**config.mk**
```make
export PLATFORM = asap7
export DESIGN_NAME = ctrl_actuator
export DESIGN_NICKNAME = d
export VERILOG_FILES = /design/src/rtl/ctrl_pkg.sv /design/src/rtl/bell_seq.sv /design/src/rtl/ctrl_actuator.sv
export SDC_FILE = /design/constraint.sdc
export NUM_CORES = 1
export LEC_CHECK = 0
export BUFFER_PORTS_ARGS = -buffer_cell BUFx2_ASAP7_75t_R
export CORE_MARGIN = 2
export CORE_UTILIZATION = 45
export CORNER = TC
export DETAILED_ROUTE_END_ITERATION = 10
export GPL_TIMING_DRIVEN = 1
export PLACE_DENSITY = 0.66
export SLEW_MARGIN = 20
export SYNTH_ARGS = -nofsm -noshare
export SYNTH_HDL_FRONTEND = slang
export SYNTH_SLANG_ARGS = --single-unit
```
**constraint.sdc**
```tcl
# times in ps, capacitances in fF
create_clock -name clk -period 680 [get_ports clk]
set_clock_uncertainty 20 [all_clocks]
set_input_delay 136 -clock clk [delete_from_list [all_inputs] [get_ports clk]]
set_output_delay 136 -clock clk [all_outputs]
set_load 1 [all_outputs]
```
**src/rtl/ctrl_pkg.sv**
```systemverilog
// Shared types and constants for the actuator side of the control block:
// buzzer FSM states and the RGB pattern table.
package ctrl_pkg;

  typedef enum logic [1:0] {
    BEEP_IDLE = 2'd0,
    BEEP_ON   = 2'd1,
    BEEP_OFF  = 2'd2
  } beep_state_t;

  localparam logic [2:0] BREATH_MODE = 3'd7;

  // Channel enables per rgb_mode, bit order {b, g, r}; mode 7 drives all three with the breath level.
  localparam logic [2:0] RGB_MASK [8] = '{
    3'b001,  // 0: R
    3'b010,  // 1: G
    3'b100,  // 2: B
    3'b011,  // 3: R+G
    3'b110,  // 4: G+B
    3'b101,  // 5: R+B
    3'b111,  // 6: R+G+B
    3'b111   // 7: breathing
  };

endpackage

```
**src/rtl/bell_seq.sv**
```systemverilog
// Buzzer sequencer: beep-on / beep-off phases, square-wave tone during beep-on.
// rst is the already-synchronized active-low reset from the top level.
module bell_seq
  import ctrl_pkg::*;
#(
  parameter int TONE_HALF  = 25000,
  parameter int BEEP_TICKS = 20_000_000
) (
  input  logic clk,
  input  logic rst,
  input  logic bell,
  output logic buzzer
);

  localparam int TW = (TONE_HALF > 1) ? $clog2(TONE_HALF) : 1;
  localparam int PW = (BEEP_TICKS > 1) ? $clog2(BEEP_TICKS) : 1;
  localparam logic [TW-1:0] TONE_LAST  = TW'(TONE_HALF - 1);
  localparam logic [PW-1:0] PHASE_LAST = PW'(BEEP_TICKS - 1);

  beep_state_t   state_reg, state_next;
  logic [TW-1:0] tone_reg, tone_next;
  logic [PW-1:0] phase_reg, phase_next;
  logic          buzz_reg, buzz_next;

  always_comb begin
    state_next = state_reg;
    tone_next  = tone_reg;
    phase_next = phase_reg;
    buzz_next  = buzz_reg;
    if (!bell) begin
      // Dropping bell cuts the tone on the very next edge, whatever the phase.
      state_next = BEEP_IDLE;
      tone_next  = '0;
      phase_next = '0;
      buzz_next  = 1'b0;
    end else begin
      case (state_reg)
        BEEP_IDLE: begin
          state_next = BEEP_ON;
          tone_next  = '0;
          phase_next = '0;
          buzz_next  = 1'b1;
        end
        BEEP_ON: begin
          if (phase_reg == PHASE_LAST) begin
            state_next = BEEP_OFF;
            tone_next  = '0;
            phase_next = '0;
            buzz_next  = 1'b0;
          end else begin
            phase_next = phase_reg + PW'(1);
            if (tone_reg == TONE_LAST) begin
              tone_next = '0;
              buzz_next = ~buzz_reg;
            end else begin
              tone_next = tone_reg + TW'(1);
            end
          end
        end
        BEEP_OFF: begin
          if (phase_reg == PHASE_LAST) begin
            state_next = BEEP_ON;
            tone_next  = '0;
            phase_next = '0;
            buzz_next  = 1'b1;
          end else begin
            phase_next = phase_reg + PW'(1);
          end
        end
        default: begin
          state_next = BEEP_IDLE;
          buzz_next  = 1'b0;
        end
      endcase
    end
  end

  always_ff @(posedge clk or negedge rst) begin
    if (!rst) begin
      state_reg <= BEEP_IDLE;
      tone_reg  <= '0;
      phase_reg <= '0;
      buzz_reg  <= 1'b0;
    end else begin
      state_reg <= state_next;
      tone_reg  <= tone_next;
      phase_reg <= phase_next;
      buzz_reg  <= buzz_next;
    end
  end

  assign buzzer = buzz_reg;

endmodule

```
**src/rtl/ctrl_actuator.sv**
```systemverilog
// Turns registered control state into pin drives: ramped motor PWM, buzzer,
// headlight and three RGB PWM channels. PWM_BITS >= 4, PWM_DIV >= 1.
module ctrl_actuator
  import ctrl_pkg::*;
#(
  parameter int PWM_BITS   = 8,
  parameter int PWM_DIV    = 4,
  parameter int TONE_HALF  = 25000,
  parameter int BEEP_TICKS = 20_000_000
) (
  input  logic       clk,
  input  logic       rst,
  input  logic [1:0] rate,
  input  logic       bell,
  input  logic       led,
  input  logic       rgb,
  input  logic       lock,
  input  logic [2:0] rgb_mode,
  output logic       motor_pwm,
  output logic       buzzer,
  output logic       head_led,
  output logic       rgb_r,
  output logic       rgb_g,
  output logic       rgb_b
);

  localparam int DIV_W = (PWM_DIV > 1) ? $clog2(PWM_DIV) : 1;
  localparam logic [DIV_W-1:0]    DIV_LAST   = DIV_W'(PWM_DIV - 1);
  localparam logic [PWM_BITS-1:0] STEP       = PWM_BITS'(1 << (PWM_BITS - 4));
  localparam logic [PWM_BITS-1:0] BREATH_TOP = {{(PWM_BITS-1){1'b1}}, 1'b0};

  // Assert asynchronously, release two clocks after rst rises.
  logic [1:0] rst_sync_reg;
  logic       rst_n;

  always_ff @(posedge clk or negedge rst) begin
    if (!rst) rst_sync_reg <= '0;
    else      rst_sync_reg <= {rst_sync_reg[0], 1'b1};
  end

  assign rst_n = rst_sync_reg[1];

  logic [DIV_W-1:0]    div_cnt_reg;
  logic [PWM_BITS-1:0] pwm_cnt_reg;
  logic                div_wrap;
  logic                pend;

  assign div_wrap = (div_cnt_reg == DIV_LAST);
  assign pend     = div_wrap && (pwm_cnt_reg == '1);

  always_ff @(posedge clk or negedge rst_n) begin
    if (!rst_n) begin
      div_cnt_reg <= '0;
      pwm_cnt_reg <= '0;
    end else begin
      div_cnt_reg <= div_wrap ? '0 : div_cnt_reg + DIV_W'(1);
      if (div_wrap) pwm_cnt_reg <= pwm_cnt_reg + PWM_BITS'(1);
    end
  end

  logic [PWM_BITS-1:0] duty_tgt;
  logic [PWM_BITS-1:0] duty_cur_reg, duty_next;
  logic                motor_pwm_reg;

  assign duty_tgt = {rate, {(PWM_BITS-2){1'b0}}};

  always_comb begin
    duty_next = duty_cur_reg;
    if (duty_cur_reg < duty_tgt) begin
      if ((duty_tgt - duty_cur_reg) < STEP) duty_next = duty_tgt;
      else                                  duty_next = duty_cur_reg + STEP;
    end else if (duty_cur_reg > duty_tgt) begin
      if ((duty_cur_reg - duty_tgt) < STEP) duty_next = duty_tgt;
      else                                  duty_next = duty_cur_reg - STEP;
    end
  end

  // Lock overrides any pending ramp step; duty only moves on period boundaries.
  always_ff @(posedge clk or negedge rst_n) begin
    if (!rst_n) begin
      duty_cur_reg  <= '0;
      motor_pwm_reg <= 1'b0;
    end else begin
      if (lock)      duty_cur_reg <= '0;
      else if (pend) duty_cur_reg <= duty_next;
      motor_pwm_reg <= !lock && (pwm_cnt_reg < duty_cur_reg);
    end
  end

  logic head_led_reg;

  always_ff @(posedge clk or negedge rst_n) begin
    if (!rst_n) head_led_reg <= 1'b0;
    else        head_led_reg <= led;
  end

  bell_seq #(
    .TONE_HALF (TONE_HALF),
    .BEEP_TICKS(BEEP_TICKS)
  ) u_bell_seq (
    .clk   (clk),
    .rst   (rst_n),
    .bell  (bell),
    .buzzer(buzzer)
  );

  logic                breath_sel;
  logic [PWM_BITS-1:0] breath_reg, breath_next;
  logic                breath_up_reg, breath_up_next;
  logic [2:0]          chan_mask;

  assign breath_sel = rgb && (rgb_mode == BREATH_MODE);
  assign chan_mask  = RGB_MASK[rgb_mode];

  // Direction flips as the level lands on an endpoint, so each endpoint lasts one period.
  always_comb begin
    breath_next    = breath_reg;
    breath_up_next = breath_up_reg;
    if (!breath_sel) begin
      breath_next    = '0;
      breath_up_next = 1'b1;
    end else if (pend) begin
      if (breath_up_reg) begin
        breath_next = breath_reg + PWM_BITS'(1);
        if (breath_reg == BREATH_TOP) breath_up_next = 1'b0;
      end else begin
        breath_next = breath_reg - PWM_BITS'(1);
        if (breath_reg == PWM_BITS'(1)) breath_up_next = 1'b1;
      end
    end
  end

  always_ff @(posedge clk or negedge rst_n) begin
    if (!rst_n) begin
      breath_reg    <= '0;
      breath_up_reg <= 1'b1;
    end else begin
      breath_reg    <= breath_next;
      breath_up_reg <= breath_up_next;
    end
  end

  logic [2:0] rgb_out;

  genvar gi;
  generate
    for (gi = 0; gi < 3; gi++) begin : g_rgb
      logic [PWM_BITS-1:0] level;
      logic                chan_reg;

      always_comb begin
        level = '0;
        if (rgb && chan_mask[gi]) level = breath_sel ? breath_reg : '1;
      end

      always_ff @(posedge clk or negedge rst_n) begin
        if (!rst_n) chan_reg <= 1'b0;
        else        chan_reg <= (pwm_cnt_reg < level);
      end

      assign rgb_out[gi] = chan_reg;
    end
  endgenerate

  assign motor_pwm = motor_pwm_reg;
  assign head_led  = head_led_reg;
  assign rgb_r     = rgb_out[0];
  assign rgb_g     = rgb_out[1];
  assign rgb_b     = rgb_out[2];

endmodule

```
Yosys cells after proc, flatten, opt, wreduce, memory -nomap -nowiden:

Memories as Yosys holds them, arrays and structs flattened.
Cells that the tools add are included.

* $add $sub $neg: 10
* order comparisons: 9
* eq/ne operators: 15
* muxes and demuxes: 38
* bitwise gates (word level): 2
* reduce and logical (&&, ||, !) cells: 15

Operator list (number)
* 8-bit two-way mux: 13
* 15-bit two-way mux: 4
* 25-bit two-way mux: 2
* 25-bit case mux with 2 select lines: 1
* 15-bit case mux with 3 select lines: 1
* 8-bit < comparator: 5
* 25-bit by 1-bit adder with 25-bit output (second input constant): 1
* 25-bit == test (second input constant): 1
* 8-bit by 1-bit adder with 8-bit output (second input constant): 2
* 8-bit == test (second input constant): 2
* 8-bit by 5-bit < comparator with 1-bit output (second input constant): 2
* 8-bit subtractor: 2
* 15-bit by 1-bit adder with 15-bit output (second input constant): 1
* 15-bit == test (second input constant): 1
* 1-bit two-way mux: 9
* 3-bit by 2-bit inequality test with 1-bit output (second input constant): 3
* 8-bit by 5-bit adder with 8-bit output (second input constant): 1
* 8-bit by 1-bit == test with 1-bit output (second input constant): 1
* 8-bit > comparator: 1
* 2-bit two-way mux: 4
* 2-bit AND reduction: 4
* 8-bit by 1-bit subtractor with 8-bit output (second input constant): 1
* 8-bit by 5-bit subtractor with 8-bit output (second input constant): 1
* 1-bit logical AND: 6
* 18 further kinds: 20

* flip-flop bits (word level): 77
* memory bits (read-only): 24
* input port bits: 11
* output and inout port bits: 6
* word-level logic and storage cells: 105
* memories: 1

Memory list
* (no name shown): words 8, bits a word 3, rd ports 1, clocked after memory_dff 0, wr ports 0, line ctrl_actuator.sv:113 `assign chan_mask = RGB_MASK[rgb_mode];`

Logic depth before layout (Yosys ltp):

Gate-level depths: netlist of run 1.

* depth after elaboration: 7
* gate-level depth with buffers: 8
* mapped depth without buffers: 6

Modules after synthesis:

From an unflattened synthesis of run 1, not the netlist that was laid out.

* cells, all modules: 466
* area, all modules: 65.537 um^2

Modules (own cells, without submodules)
* bell_seq: times used 1, cells an instance 242, area an instance 35.211 um^2, seq. area each 16.300 um^2
* ctrl_actuator: times used 1, cells an instance 224, area an instance 30.326 um^2, seq. area each 11.372 um^2

Worst setup path after synthesis of run 1:

Ideal clock, no wire load.

* kind: register to register
* from: register u_bell_seq.phase_reg[7]
* to: register u_bell_seq.phase_reg[22]
* setup time: 18.5 ps
* arrival time: 334.5 ps
* required time: 641.5 ps
* path slack: 307.0 ps
* stages on the path, launching flop included: 7
* buffers on the path: 0
* clock period less this slack: 373.0 ps
* cells stage by stage: DFFASRHQNx1 > OR5x1 > OR3x2 > OR4x2 > OR4x1 > XOR2x2 > AND2x4

* longest elaborated chain between the ends: 4
* elaborated cells on any way between the ends: 5
* classes of those cells: 1 x add/sub; 1 x eq/ne; 3 x mux

Ends and longest elaborated chain
* from (decl): line bell_seq.sv:22 `logic [PW-1:0] phase_reg, phase_next;`
* from (signal assigned): line bell_seq.sv:87 `phase_reg <= phase_next;`
* 25-bit by 1-bit adder with 25-bit output / 25-bit == test (equally long branches)
* 25-bit two-way mux (*): line bell_seq.sv:45, bell_seq.sv:61
* 25-bit case mux with 2 select lines (*): line bell_seq.sv:37 `case (state_reg)`
* 25-bit two-way mux (*): line bell_seq.sv:30 `if (!bell) begin`

Mark *: on every way between the ends. The rest lies on a longest branch, timed or not.
A chain may end at the register's enable or synchronous reset.

Worst setup path in the final report of run 1:

Ends and elaborated chain as after synthesis.

==> metrics.txt, run 1 <==
Seq cells post-synth=73; CTS tree=built; Setup Fix Bufs, Post-CTS=0; antenna-violating nets left=0; Vias/cell=6.95; synth warn=1; Top Usage Layer GRT=M3; area grow syn2layout=10.9%; sequential-to-total area share from yosys stat=42.5%; CTS hold repair buffers=0; PwrDens=2450 nW/µm²; Num CTS Buffers=9; setup TNS=0 ps; Reg clk slew, reported paths=25 ps; HP Class=reg2reg; Worst-Skew Late Latency=65 ps; Root Buffer=BUFx4; crit path max fanout=6; hold path start=rst_sync_reg[0]$_DFF_PN0_; layout cell share with drive strength beyond 1=27.6%; commonest cells after routing, fill and taps aside=TIEHIx1, DFFASRHQNx1, INVx1; FFs w/ async S/R, synth=100%; total die area=257 µm²; Initial DRC Count=146; peak supply drop=1.23 mV; GRT Overall Usage=5.25%; Final Hold Viols=0; library cells used by synthesis=40; M3 usage=11.1%; leakage=52.2 nW; PostCTS Resize Cnt=0; WL M3=578 µm; setup violators final=0; row count=43; commonest non-fill, non-tap cell in the layout=TIEHIx1; drt first pass iters=3; reg-to-reg endpoint=u_bell_seq.phase_reg[22]$_DFFE_PN0P_; max incr delay on CP=80 ps; delay-heaviest family, CP=simple AND/OR/NAND/NOR gates; DRC Markers=0; critical path depth=6; r2r worst-path depth=6; largest net degree at the start of global routing=44; status=complete, no violations; Critical R2R Launch=u_bell_seq.phase_reg[7]$_DFFE_PN0P_; crit share post-route=58.6%; NumNets Final=549; vias in the first global route=4082; crit start category=flop; hpwl dp=788 µm; average wire per cell in the routed design=1.72 µm; Slew @ Worst Pin=148 ps; Worst R2R Setup Slack=282 ps; CTS Sinks=73; max_slew headroom=53.8%; WP buf/inv=0; worst path required time=707 ps; # diodes=0; PortBufs=16; Synth Flop Type=DFFASRHQNx1; RSZ-0062 raised after global routing=no; first-pass GRT wire length=1850 µm; gpl congestion=0.547; Power Total=177 µW; initial core utilization=47.0%; Via Count=4373; GR Util M2=11.0%; Mapped Avg Cell Area=0.142 µm²; CP max-delay cell=DFFASRHQNx1; worst setup path endpoint=u_bell_seq.phase_reg[22]$_DFFE_PN0P_; M4 WL post-DR=48 µm; clock tree buffer depth=2; IO Pins=17; MaxCap Viol Count=0; Core Area=139 µm²; M2 Routed Length=428 µm; M4 Use GR=1.63%; crit path kind=reg2reg; max reg flops=25; CTS H-tree depth=3; Chip Height=16.0 µm; CP startpoint=u_bell_seq.phase_reg[7]$_DFFE_PN0P_; gr ovfl total=0; worst path cell trace=OR5x1 -> OR3x2 -> OR4x2 -> OR4x1 -> XOR2x2 -> AND2x4; Data arrival, critical path=426 ps; synthesized area=65.1 µm²; crit end category=flop; max-slew violation count=0; minimum clock period=398 ps; Fmax=2.51 GHz; die width=16.0 µm; Hold Slack=26.7 ps; Syn Inst Count=458; Total Wirelength=1080 µm; # fillers=736
[logic make-up after synthesis]
kind of cell | synth area share (%)
AND/OR/NAND/NOR | 27.6
AO/OA/AOI/OAI | 16.7
flip-flops | 42.5
buffers and inverters | 5.67
XOR/XNOR | 6.65
adder cells (fa/ha/maj) | 0.806
other | 0.0672
[through the flow]
stage	area (µm²)	setup WS, ps	cells	utilization [%]
6_report	72.2	282	629	52.1
5_1_grt	72.2	275	629	52.1
3_3_place_gp	70.5	248	613	50.9
2_1_floorplan	68.3	307	531	-
4_1_cts	72.2	283	629	52.1
3_5_place_dp	70.5	243	613	50.9
[worst min path at each step]
stage / to / depth (start not counted)
detailed placement: rst_sync_reg[1]$_DFF_PN0_ / 1
global placement: rst_sync_reg[1]$_DFF_PN0_ / 1
finish: rst_sync_reg[1]$_DFF_PN0_ / 1
CTS: rst_sync_reg[1]$_DFF_PN0_ / 1
global route: rst_sync_reg[1]$_DFF_PN0_ / 1
floorplan: rst_sync_reg[1]$_DFF_PN0_ / 1
[report_power, final]
part | switching [mW] | internal [mW] | leakage (nW)
Clock | 0.0483 | 0.0353 | 2.01
Combinational | 0.0111 | 0.00573 | 39.3
Sequential | 0.00105 | 0.0751 | 10.8
Total | 0.0604 | 0.116 | 52.2
[layer usage]
| metal | vias up | share of wire, % |
|---|---|---|
| M2 | 2519 | 40 |
| M5 | 0 | 2.5 |
| M3 | 129 | 53 |
| M4 | 27 | 4.4 |
| M7 | - | 0 |
| M1 | 1698 | - |
| M6 | 0 | 0 |
[cell type report]
type,instances,area (µm²),area share [%]
Multi-Input combinational cell,314,33.7,46.7
Tap cell,86,2.51,3.47
Timing Repair Buffer,17,1.25,1.74
Tie cell,74,3.24,4.48
Inverter,49,2.16,2.99
Clock inverter,5,0.467,0.646
Sequential cell,73,27.7,38.3
Clock buffer,11,1.20,1.66
[worst reg2reg max path: cells and delay by family, from the launching register on]
| kind | cells | stage delay (ps) |
|---|---|---|
| flip-flops | 1 | 80 |
| AND/OR/NAND/NOR | 5 | 241 |
| XOR/XNOR | 1 | 40 |
[Yosys cell counts (3+ instances only)]
library cell | number | share of area [%]
AOI21x1 | 4 | 0.72
DFFASRHQNx1 | 73 | 43
AO21x1 | 21 | 2.8
OAI21x1 | 18 | 3.2
NAND2x1 | 28 | 3.8
OR5x1 | 9 | 1.6
XNOR2x2 | 15 | 3.7
BUFx2 | 20 | 2.2
XOR2x2 | 12 | 3.0
OA211x2 | 19 | 3.4
AO22x1 | 3 | 0.60
NOR3x1 | 4 | 0.99
AND2x2 | 28 | 3.8
INVx1 | 49 | 3.3
AND5x1 | 6 | 1.1
OR2x2 | 12 | 1.6
OA21x2 | 16 | 2.5
NAND3x1 | 3 | 0.74
AND4x1 | 7 | 1.1
OR4x1 | 15 | 2.4
OR3x1 | 24 | 3.2
MAJx2 | 4 | 0.81
NOR2x1 | 10 | 1.3
AND3x1 | 38 | 5.1
Note: power is estimated with default switching activity, not from simulation.
==> run 2: changes to the inputs <==
==> constraint.sdc (replaced) <==
# times in ps, capacitances in fF
create_clock -name clk -period 382 [get_ports clk]
set_clock_uncertainty 20 [all_clocks]
set_input_delay 76.4 -clock clk [delete_from_list [all_inputs] [get_ports clk]]
set_output_delay 76.4 -clock clk [all_outputs]
set_load 1 [all_outputs]
==> run 2 against run 1 <==
  * Combinational power rose by 89%
  * First-iteration DRC count fell by 10%
  * Setup slack got worse by 270 ps
  * Hold slack got worse by 22 ps
  * Sequential power rose by 77%
  * Sequential share of layout area fell by 1.1 points
  * Clock-buffer cell count rose by 3
  * Maximum frequency rose by 7.7%
  * Critical path depth did not move
  * Register-to-register slack got worse by 270 ps
  * Critical path type unchanged
  * Highest routed layer unchanged
==> metrics.txt, run 2 (synthesis results as in run 1) <==
peak supply drop=1.65 mV (was 1.23 mV); HP Class=in2reg (was reg2reg); RSZ-0062 raised after global routing=no (unchanged); Num CTS Buffers=9 (unchanged); Hold Slack=4.70 ps (was 26.7 ps); max_slew headroom=73.5% (was 53.8%); area grow syn2layout=14.2% (was 10.9%); GRT Overall Usage=5.26% (was 5.25%); internal power=230 µW (was 116 µW); drt first pass iters=2 (was 3); Root Buffer=BUFx4 (unchanged); Via Count=4511 (was 4373); crit share post-route=96.8% (was 58.6%); worst path required time=408 ps (was 707 ps); commonest non-fill, non-tap cell in the layout=TIEHIx1 (unchanged); initial core utilization=47.0% (unchanged); Final Hold Viols=0 (unchanged); Slew @ Worst Pin=84.9 ps (was 148 ps); gr ovfl total=0 (unchanged); crit path kind=reg2reg (unchanged); leakage=56.6 nW (was 52.2 nW); PortBufs=16 (unchanged); minimum clock period=370 ps (was 398 ps); crit start category=flop (unchanged); Logic pwr share=9.8% (was 9.5%); crit end category=flop (unchanged); MaxCap Viol Count=0 (unchanged); CTS H-tree depth=3 (unchanged); clock tree buffer depth=2 (unchanged); PostCTS Resize Cnt=0 (unchanged); CTS Sinks=73 (unchanged); DRC Markers=0 (unchanged); PwrDens=4410 nW/µm² (was 2450 nW/µm²); max-slew violation count=0 (unchanged); layout cell share with drive strength beyond 1=30.3% (was 27.6%); commonest cells after routing, fill and taps aside=TIEHIx1, DFFASRHQNx1, INVx1 (unchanged); Initial DRC Count=131 (was 146); crit path max fanout=6 (unchanged); Psw=97.5 µW (was 60.4 µW); row count=43 (unchanged); CTS tree=built (unchanged); Reg clk slew, reported paths=22 ps (was 25 ps); status=complete, no violations (unchanged); largest net degree at the start of global routing=30 (was 44); Flop pwr share=41.3% (was 43.1%); Fmax=2.70 GHz (was 2.51 GHz); first-pass GRT wire length=1840 µm (was 1850 µm); Sw Ratio=29.7% (was 34.2%); gpl congestion=0.526 (was 0.547); hpwl dp=822 µm (was 788 µm); antenna-violating nets left=0 (unchanged); Vias/cell=6.94 (was 6.95); die width=16.0 µm (unchanged); IO Pins=17 (unchanged); vias in the first global route=4046 (was 4082); Chip Height=16.0 µm (unchanged); Power Total=328 µW (was 177 µW); average wire per cell in the routed design=1.70 µm (was 1.72 µm); Core Area=139 µm² (unchanged); setup TNS=0 ps (unchanged); total die area=257 µm² (unchanged); max reg flops=25 (unchanged); clock network fraction of total power=48.9% (was 47.3%); setup violators final=0 (unchanged); # diodes=0 (unchanged); Total Wirelength=1100 µm (was 1080 µm); Worst-Skew Late Latency=63 ps (was 65 ps); Setup Fix Bufs, Post-CTS=0 (unchanged); NumNets Final=571 (was 549); Data arrival, critical path=396 ps (was 426 ps); # fillers=718 (was 736)
run 2: metrics by stage:
stage / setup slack [ps] / std cells / util, % / area (µm²)
floorplan: 8.96 / 531 / - / 68.3
global placement: 20.5 / 632 / 52.2 / 72.3
detailed placement: 17.6 / 632 / 52.2 / 72.3
CTS: 13.8 / 650 / 53.6 / 74.3
global route: 7.95 / 650 / 53.6 / 74.3
finish: 12.2 / 650 / 53.6 / 74.3
run 2: final timing paths:
kind | startpoint | to | slack (ps) | depth (start not counted)
max | u_bell_seq.phase_reg[4]$_DFFE_PN0P_ | u_bell_seq.phase_reg[22]$_DFFE_PN0P_ | 12 | 6
min | lock | duty_cur_reg[6]$_DFFE_PN0P_ | 5 | 2
max reg2reg | u_bell_seq.phase_reg[4]$_DFFE_PN0P_ | u_bell_seq.phase_reg[22]$_DFFE_PN0P_ | 12 | 6
min reg2reg | rst_sync_reg[0]$_DFF_PN0_ | rst_sync_reg[1]$_DFF_PN0_ | 27 | 1
max in group asynchronous | rst_sync_reg[1]$_DFF_PN0_ | u_bell_seq.phase_reg[2]$_DFFE_PN0P_ | 209 | 2
min in group asynchronous | rst | rst_sync_reg[0]$_DFF_PN0_ | 10 | 3
run 2: final cells by class:
cell class / instances / area, µm² / share of cell area [%]
clock buffers: 14 / 1.75 / 2.35
clock inverters: 1 / 0.0729 / 0.0981
inverters: 49 / 2.16 / 2.90
multi-input cells: 314 / 33.7 / 45.3
flip-flops and latches: 73 / 27.7 / 37.2
well taps: 86 / 2.51 / 3.37
tie cells: 74 / 3.24 / 4.35
repair buffers: 39 / 3.25 / 4.37
run 2: repair_timing:
item	4_1_cts	5_1_grt
setup endpoints to repair	0	0
hold buffers	3	0
endpoints found under the hold margin	3	0
run 2: power groups by stage:
stage | Combinational (mW) | Sequential (mW) | Clock, mW
after floorplan | 0.0234 | 0.140 | 0
after global placement | 0.0312 | 0.140 | 0
after detailed placement | 0.0314 | 0.140 | 0
after CTS | 0.0320 | 0.135 | 0.163
after global routing | 0.0342 | 0.135 | 0.171
final | 0.0320 | 0.135 | 0.161
run 2: metal layers:
| metal | vias to the layer above | GRT usage (%) | routed length, µm |
|---|---|---|---|
| M1 | 1741 | - | - |
| M2 | 2568 | 11.6 | 440 |
| M3 | 176 | 10.8 | 567 |
| M4 | 26 | 1.25 | 65 |
| M5 | 0 | 1.88 | 29 |
| M6 | 0 | 0 | 0 |
| M7 | - | 0 | 0 |
run 2: worst max-delay path, stage by stage, from the launching register on:
cell and delay, ps:
DFFASRHQNx1 75, OR5x1 53, OR3x2 47, OR4x2 49
OR4x1 50, XOR2x2 40, AND2x4 18
==> run 3: changes to the inputs <==
--- a/config.mk
+++ b/config.mk
@@ -5,13 +5,13 @@
 export SDC_FILE = /design/constraint.sdc
 export NUM_CORES = 1
 export LEC_CHECK = 0
-export BUFFER_PORTS_ARGS = -buffer_cell BUFx2_ASAP7_75t_R
 export CORE_MARGIN = 2
 export CORE_UTILIZATION = 45
 export CORNER = TC
 export DETAILED_ROUTE_END_ITERATION = 10
+export DONT_BUFFER_PORTS = 1
 export GPL_TIMING_DRIVEN = 1
-export PLACE_DENSITY = 0.66
+export PLACE_DENSITY = 0.65
 export SLEW_MARGIN = 20
 export SYNTH_ARGS = -nofsm -noshare
 export SYNTH_HDL_FRONTEND = slang
==> run 3 against run 2 <==
  * Register-to-register slack improved by 7 ps
  * Critical path type unchanged
  * Clock power decreased by 9%
  * Core utilization decreased by 0.68 points
  * Via count increased by 0.20%
  * Sequential share of layout area increased by 0.48 points
  * Clock-buffer cell count decreased by 2
  * Largest cell class unchanged
==> metrics.txt, run 3 (synthesis results as in run 1) <==
status=complete, no violations (unchanged); leakage=55.4 nW (was 56.6 nW); crit path kind=reg2reg (unchanged); Flop pwr share=43.6% (was 41.3%); max_slew headroom=60.3% (was 73.5%); MaxCap Viol Count=0 (unchanged); initial core utilization=47.0% (unchanged); crit end category=flop (unchanged); average wire per cell in the routed design=1.77 µm (was 1.70 µm); clock network fraction of total power=47.4% (was 48.9%); # diodes=0 (unchanged); gr ovfl total=0 (unchanged); drt first pass iters=3 (was 2); Worst-Skew Late Latency=64 ps (was 63 ps); Via Count=4520 (was 4511); PwrDens=4240 nW/µm² (was 4410 nW/µm²); RSZ-0062 raised after global routing=no (unchanged); IO Pins=17 (unchanged); die width=16.0 µm (unchanged); WP buf/inv=0 (unchanged); Vias/cell=7.05 (was 6.94); layout cell share with drive strength beyond 1=29.2% (was 30.3%); Num CTS Buffers=9 (unchanged); Setup Fix Bufs, Post-CTS=0 (unchanged); gpl congestion=0.515 (was 0.526); Reg clk slew, reported paths=24 ps (was 22 ps); setup violators final=0 (unchanged); max reg flops=25 (unchanged); Psw=100 µW (was 97.5 µW); commonest non-fill, non-tap cell in the layout=TIEHIx1 (unchanged); total die area=257 µm² (unchanged); area grow syn2layout=12.7% (was 14.2%); CTS H-tree depth=3 (unchanged); Core Area=139 µm² (unchanged); minimum clock period=363 ps (was 370 ps); Initial DRC Count=114 (was 131); GRT Overall Usage=5.49% (was 5.26%); crit start category=flop (unchanged); Fmax=2.75 GHz (was 2.70 GHz); CTS Sinks=73 (unchanged); max-slew violation count=0 (unchanged); PostCTS Resize Cnt=0 (unchanged); Root Buffer=BUFx4 (unchanged); Slew @ Worst Pin=127 ps (was 84.9 ps); NumNets Final=561 (was 571); CP max-delay cell=DFFASRHQNx1 (unchanged); Data arrival, critical path=391 ps (was 396 ps); Final Hold Viols=0 (unchanged); row count=43 (unchanged); crit share post-route=95.0% (was 96.8%); first-pass GRT wire length=1900 µm (was 1840 µm); delay-heaviest family, CP=simple AND/OR/NAND/NOR gates (unchanged); peak supply drop=1.59 mV (was 1.65 mV); setup TNS=0 ps (unchanged); vias in the first global route=4193 (was 4046); Logic pwr share=9.0% (was 9.8%); post-layout util=53.0% (was 53.6%); PortBufs=0 (was 16); max incr delay on CP=69 ps (was 75 ps); worst path cell trace=OR5x1 -> OR3x2 -> OR4x2 -> OR4x1 -> XOR2x2 -> AND2x4 (unchanged); HP Class=in2reg (unchanged); CTS tree=built (unchanged); hpwl dp=839 µm (was 822 µm); largest net degree at the start of global routing=28 (was 30); Sw Ratio=32.3% (was 29.7%); worst path required time=410 ps (was 408 ps); clock tree buffer depth=2 (unchanged); commonest cells after routing, fill and taps aside=TIEHIx1, DFFASRHQNx1, INVx1 (unchanged); internal power=210 µW (was 230 µW); crit path max fanout=6 (unchanged); Total Wirelength=1130 µm (was 1100 µm); antenna-violating nets left=0 (unchanged); CTS hold repair buffers=8 (was 3); DRC Markers=0 (unchanged); Chip Height=16.0 µm (unchanged)
-- run 3: power by group through the flow --
| stage | combinational (mW) | clock [mW] | sequential (mW) |
|---|---|---|---|
| final | 0.0281 | 0.147 | 0.136 |
| after global routing | 0.0302 | 0.158 | 0.136 |
| after CTS | 0.0280 | 0.150 | 0.136 |
| after detailed placement | 0.0260 | 0 | 0.140 |
| after global placement | 0.0258 | 0 | 0.140 |
| after floorplan | 0.0234 | 0 | 0.140 |
-- run 3: stage by stage --
stage               hold slack, ps  instance area (µm²)  total power [mW]  setup WS, ps  instances
finish                        6.74                 73.4             0.311          18.9        641
global route                 0.649                 73.4             0.324          15.8        641
CTS                          0.508                 73.3             0.314          19.7        640
detailed placement            28.0                 71.1             0.166          24.0        616
global placement              27.8                 71.1             0.166          26.2        616
floorplan                     26.6                 68.3             0.163          8.96        531
-- run 3: path summary, 6_finish.rpt --
kind | start | endpoint | slack [ps] | cells after the start
min reg2reg | rst_sync_reg[0]$_DFF_PN0_ | rst_sync_reg[1]$_DFF_PN0_ | 27 | 1
min | led | head_led$_DFF_PN0_ | 7 | 2
max reg2reg | u_bell_seq.phase_reg[6]$_DFFE_PN0P_ | u_bell_seq.phase_reg[22]$_DFFE_PN0P_ | 19 | 6
max | u_bell_seq.phase_reg[6]$_DFFE_PN0P_ | u_bell_seq.phase_reg[22]$_DFFE_PN0P_ | 19 | 6
min in group asynchronous | rst | rst_sync_reg[0]$_DFF_PN0_ | 10 | 3
max in group asynchronous | rst_sync_reg[1]$_DFF_PN0_ | u_bell_seq.tone_reg[3]$_DFFE_PN0P_ | 191 | 2
-- run 3: layout make-up --
| cell class | instances | area (µm²) |
|---|---|---|
| fillers | 735 | 65.2 |
| multi-input cells | 314 | 33.7 |
| flip-flops and latches | 73 | 27.7 |
| tie cells | 74 | 3.24 |
| well taps | 86 | 2.51 |
| repair buffers | 29 | 2.46 |
| inverters | 49 | 2.16 |
| clock buffers | 12 | 1.34 |
| clock inverters | 4 | 0.321 |
-- run 3: per-layer routing --
metal | vias to the layer above | wire (µm) | track usage [%]
M7 | - | 0 | 0
M2 | 2596 | 434 | 11.4
M1 | 1722 | - | -
M4 | 26 | 69 | 1.60
M6 | 0 | 0 | 0
M3 | 176 | 600 | 11.6
M5 | 0 | 28 | 1.93
